$ cat src/rtl/adder_pkg.sv
// rtl/adder_pkg.sv - Shared state encoding and sizing helpers for the chunked adder.
package adder_pkg;

  typedef enum logic [1:0] {IDLE, RUN, DONE} state_t;

  // A single-chunk configuration still needs a one-bit index register.
  function automatic int idx_width(input int n);
    return (n <= 1) ? 1 : $clog2(n);
  endfunction

endpackage

$ cat src/rtl/chunk_adder.sv
// rtl/chunk_adder.sv - Combinational CHUNK-bit ripple adder with carry in/out.
module chunk_adder #(
  parameter int CHUNK = 4
) (
  input  logic [CHUNK-1:0] a,
  input  logic [CHUNK-1:0] b,
  input  logic             cin,
  output logic [CHUNK-1:0] s,
  output logic             cout
);

  assign {cout, s} = {1'b0, a} + {1'b0, b} + {{CHUNK{1'b0}}, cin};

endmodule

$ cat src/rtl/chunked_seq_adder.sv
// rtl/chunked_seq_adder.sv - Multi-cycle add/sub, CHUNK bits per clock through a registered carry.
module chunked_seq_adder
  import adder_pkg::*;
#(
  parameter int WIDTH = 16,
  parameter int CHUNK = 4
) (
  input  logic             clk,
  input  logic             rst,
  input  logic             in_valid,
  output logic             in_ready,
  input  logic [WIDTH-1:0] A,
  input  logic [WIDTH-1:0] B,
  input  logic             Sub,
  output logic             out_valid,
  input  logic             out_ready,
  output logic [WIDTH-1:0] Sum,
  output logic             Cout,
  output logic             Ovf
);

  localparam int NCHUNK = WIDTH / CHUNK;
  localparam int IW = idx_width(NCHUNK);
  localparam logic [IW-1:0] LAST = IW'(NCHUNK - 1);

  if (CHUNK < 1 || CHUNK > WIDTH || (WIDTH % CHUNK) != 0) begin : g_bad_params
    $error("chunked_seq_adder: WIDTH must be a positive multiple of CHUNK");
  end

  state_t           state;
  logic [WIDTH-1:0] a_r;
  logic [WIDTH-1:0] b_r;
  logic [WIDTH-1:0] res;
  logic             carry;
  logic [IW-1:0]    idx;

  logic [CHUNK-1:0] a_chunk;
  logic [CHUNK-1:0] b_chunk;
  logic [CHUNK-1:0] s_chunk;
  logic             c_chunk;
  logic [WIDTH-1:0] res_next;

  always_comb begin
    a_chunk = a_r[int'(idx)*CHUNK +: CHUNK];
    b_chunk = b_r[int'(idx)*CHUNK +: CHUNK];
  end

  chunk_adder #(.CHUNK(CHUNK)) u_chunk (
    .a   (a_chunk),
    .b   (b_chunk),
    .cin (carry),
    .s   (s_chunk),
    .cout(c_chunk)
  );

  // Result including the chunk being computed this cycle, so the last RUN cycle can publish it directly.
  always_comb begin
    res_next = res;
    res_next[int'(idx)*CHUNK +: CHUNK] = s_chunk;
  end

  assign in_ready = (state == IDLE) && !rst;

  always_ff @(posedge clk) begin
    if (rst) begin
      state     <= IDLE;
      a_r       <= '0;
      b_r       <= '0;
      res       <= '0;
      carry     <= 1'b0;
      idx       <= '0;
      out_valid <= 1'b0;
      Sum       <= '0;
      Cout      <= 1'b0;
      Ovf       <= 1'b0;
    end else begin
      case (state)
        IDLE: begin
          if (in_valid) begin
            a_r   <= A;
            b_r   <= Sub ? ~B : B;
            carry <= Sub;
            idx   <= '0;
            res   <= '0;
            state <= RUN;
          end
        end
        RUN: begin
          res   <= res_next;
          carry <= c_chunk;
          idx   <= idx + IW'(1);
          if (idx == LAST) begin
            Sum       <= res_next;
            Cout      <= c_chunk;
            Ovf       <= (a_r[WIDTH-1] == b_r[WIDTH-1]) && (res_next[WIDTH-1] != a_r[WIDTH-1]);
            out_valid <= 1'b1;
            state     <= DONE;
          end
        end
        DONE: begin
          if (out_ready) begin
            out_valid <= 1'b0;
            state     <= IDLE;
          end
        end
        default: state <= IDLE;
      endcase
    end
  end

endmodule

$ cat config.mk
export PLATFORM = ihp-sg13g2
export DESIGN_NAME = chunked_seq_adder
export DESIGN_NICKNAME = d
export VERILOG_FILES = /design/src/rtl/adder_pkg.sv /design/src/rtl/chunk_adder.sv /design/src/rtl/chunked_seq_adder.sv
export SDC_FILE = /design/constraint.sdc
export NUM_CORES = 1
export LEC_CHECK = 0
export BUFFER_PORTS_ARGS = -buffer_cell sg13g2_buf_2
export CAP_MARGIN = 20
export CORE_MARGIN = 22
export CORE_UTILIZATION = 60
export CTS_BUF_LIST = sg13g2_buf_8
export DETAILED_ROUTE_END_ITERATION = 12
export PLACE_DENSITY = 0.95
export SETUP_SLACK_MARGIN = 0.1
export SYNTH_ARGS = -nofsm -noshare
export SYNTH_HDL_FRONTEND = slang
export SYNTH_SLANG_ARGS = --single-unit
$ cat constraint.sdc
create_clock -name clk -period 3.35 [get_ports clk]
set_input_delay 0.67 -clock clk [delete_from_list [all_inputs] [get_ports clk]]
set_output_delay 0.67 -clock clk [all_outputs]
set_load 0.02 [all_outputs]
==> results by group <==
Synth
  • Leading area contributor after synthesis: dfrbpq_1
  • Netlist cell types: 27
  • Yosys Warn Count: 1
  • Simple-gate share of the synthesized area: 22.8%
  • Complex-gate fraction of the synthesized area: 10.3%
  • Main combinational cell family by area after synthesis: simple AND/OR/NAND/NOR gates
  • Xor/xnor share of the synthesized area: 4.99%
  • Mapped cell area: 0.00640 mm2
  • Post-synth top area share: 52.1%
  • Post-synth top flop: dfrbpq_1
  • Post-synthesis mux area share: 4.76%
  • Synth Register Bits: 68
  • Syn_area_per_cell: 16.6 um2
  • Synth area leaders: dfrbpq_1 52%, nand2_1 8.8%, a21oi_1 7.1%
  • Post-synthesis sequential area ratio: 52.1%
  • Cell count after synthesis: 386

Cells and area
  • Most frequent cells in the layout: 78 x nand2_1, 68 x dfrbpq_1, 68 x tiehi, 56 x buf_2
  • Multi-input gate area: 0.00274 mm2
  • Storage cell area: 0.00333 mm2
  • Commonest non-fill, non-tap cell in the layout: nand2_1
  • FILL cells: 441
  • Nets: 567
  • ANT cells: 0
  • Share of layout cells above drive strength 1: 13.9%
  • Syn-to-layout area delta: 21.6%
  • Finished Cell Area: 0.00778 mm2

Worst setup path
  • Setup crit end kind: flip-flop
  • Data required, critical path: 3440 ps
  • R2r setup slk: 1400 ps
  • Startpoint types: flip-flop
  • Crit-path max FO: 8
  • Worst EP arrival: 2030 ps
  • CP Class: reg2reg

Clock network
  • CTS Buf Count: 17
  • Root buffer cell: buf_8
  • Clock Latency Late Sink: 230 ps
  • Htree depth: 4
  • Clk buf depth: 2
  • Setup Buffers After CTS: 0
  • Clock-pin slew on the worst setup and hold paths: 30 ps
  • CTS tree: built
  • Post-CTS Resized: 0
  • Sink Count: 68
  • Hold Buf Count CTS: 0

Run status
  • Failing checks: max-fanout violations
  • Outcome: finished, violations left

Die
  • Die H: 147 um
  • Initial Util: 61.0%
  • IO Pins: 57
  • TAP cells: 0
  • Die W: 147 um
  • Core Area: 0.0105 mm2
  • Num rows: 27
  • Die area: 0.0217 mm2

Drt
  • DR vias/cell: 5.76
  • Remaining DRCs: 0
  • DR WL/cell: 22.9 um
  • DR pass1 iterations: 4
  • Routed vias: 3109
  • Initial drt markers: 180
  • Final ANT Viol Nets: 0
  • Drt total wl: 12.3 mm

Timing
  • Worst slew pin tran: 401 ps
  • Final setup viols: 0
  • Max Clock Freq: 0.514 GHz
  • Max-fanout violation count: 1
  • Period utilization: 58.1%
  • Minimum clock period: 1950 ps
  • RSZ-0062 raised after global routing: no
  • Post-route setup TNS: 0 ps
  • Max Slew Vio Count: 0
  • Hold Vio Cnt, Final: 0
  • Worst rel slew slack: 84.0%
  • Worst Clk Skew: 7.30 ps

Worst hold path
  • Hold crit path type: reg2reg

Global routing
  • Vias in the first global route: 3005
  • Gr ovfl total: 0
  • Initial antenna violation count: 0
  • GRT Resource Usage Total: 7.92%
  • First-pass GRT wire length: 19.1 mm
  • Largest net degree at the start of global routing: 17

Pwr
  • Pwr dens: 249 mW/mm2
  • Max VDD drop: 2.96 mV
  • Leakage power figure: 217 nW

Placement
  • DP HPWL: 9.87 mm
  • DP Area: 0.00732 mm2
  • Placer Congestion: 0.520
  • IO Port Bufs: 56

Flow run
  • Total of max-cap violations: 0
==> through the flow <==
| stage | utilization (%) | cells | hold slack [ps] | total power [mW] | worst slack [ps] |
|---|---|---|---|---|---|
| floorplan | - | 453 | 272 | 1.29 | 1550 |
| global placement | 69.8 | 511 | 282 | 1.32 | 1600 |
| detailed placement | 69.8 | 511 | 290 | 1.33 | 1440 |
| CTS | 74.2 | 540 | 297 | 1.95 | 1430 |
| global route | 74.2 | 540 | 310 | 2.00 | 1310 |
| finish | 74.2 | 540 | 295 | 1.94 | 1400 |
==> Yosys cell counts, types with 3 or more instances <==
library cell / instances
buf_2: 4
nand3_1: 13
dfrbpq_1: 68
a22oi_1: 6
and2_1: 6
nor3_1: 18
nand2_1: 78
nor2b_1: 3
nor2_1: 50
xnor2_1: 5
nand2b_1: 6
inv_1: 4
mux4_1: 8
xor2_1: 17
o21ai_1: 11
buf_1: 21
a21oi_1: 50
or2_1: 5
==> worst max-delay path: stages (launching register included) <==
cell and delay [ps]:
dfrbpq_1 200, buf_1 320, mux4_1 360, xnor2_1 200
nor2_1 80, a221oi_1 350, nand3_1 170, a21oi_1 120
==> cell families after synthesis <==
kind of cell / Yosys count
compound gates: 70
buf+inv: 32
xor+xnor: 22
flops: 68
simple gates: 185
mux: 8
other cells: 1
==> per-layer routing <==
| layer | wire (um) | part of all wire (%) | GRT usage [%] | vias to the layer above |
|---|---|---|---|---|
| Metal1 | - | - | - | 1578 |
| Metal4 | 588 | 4.8 | 0.216 | 3 |
| Metal3 | 4810 | 39 | 10.8 | 115 |
| Metal5 | 25 | 0.20 | 0 | - |
| Metal2 | 6920 | 56 | 22.2 | 1413 |
==> report_power, final <==
group | internal [mW] | switching, mW
combinational | 0.0695 | 0.101
sequential | 1.14 | 0.0142
clock | 0.379 | 0.233
==> cell type report <==
cell class | count | share of cell area (%)
clock buffers | 17 | 5.15
clock inverters | 12 | 0.839
inverters | 4 | 0.280
multi-input cells | 285 | 35.3
flip-flops and latches | 68 | 42.8
tie cells | 68 | 6.34
repair buffers | 86 | 9.33
==> final timing paths <==
| check | startpoint | endpoint | cells after the start |
|---|---|---|---|
| worst max-delay path | idx[0]$_SDFFE_PP0P_ | res[11]$_SDFFE_PP0P_ | 7 |
| worst min-delay path | Sum[7]$_SDFFE_PP0P_ | Sum[7]$_SDFFE_PP0P_ | 2 |
| worst min register to register | Sum[7]$_SDFFE_PP0P_ | Sum[7]$_SDFFE_PP0P_ | 2 |
| worst max register to register | idx[0]$_SDFFE_PP0P_ | res[11]$_SDFFE_PP0P_ | 7 |
==> sequential cells by signal, indices dropped and copies added (netlist names) <==
register   cells
res           12
b_r           16
Sum           16
state          2
Ovf            1
a_r           16
out_valid      1
idx            2
carry          1
Cout           1
No activity file was read; power rests on OpenSTA's default activity.
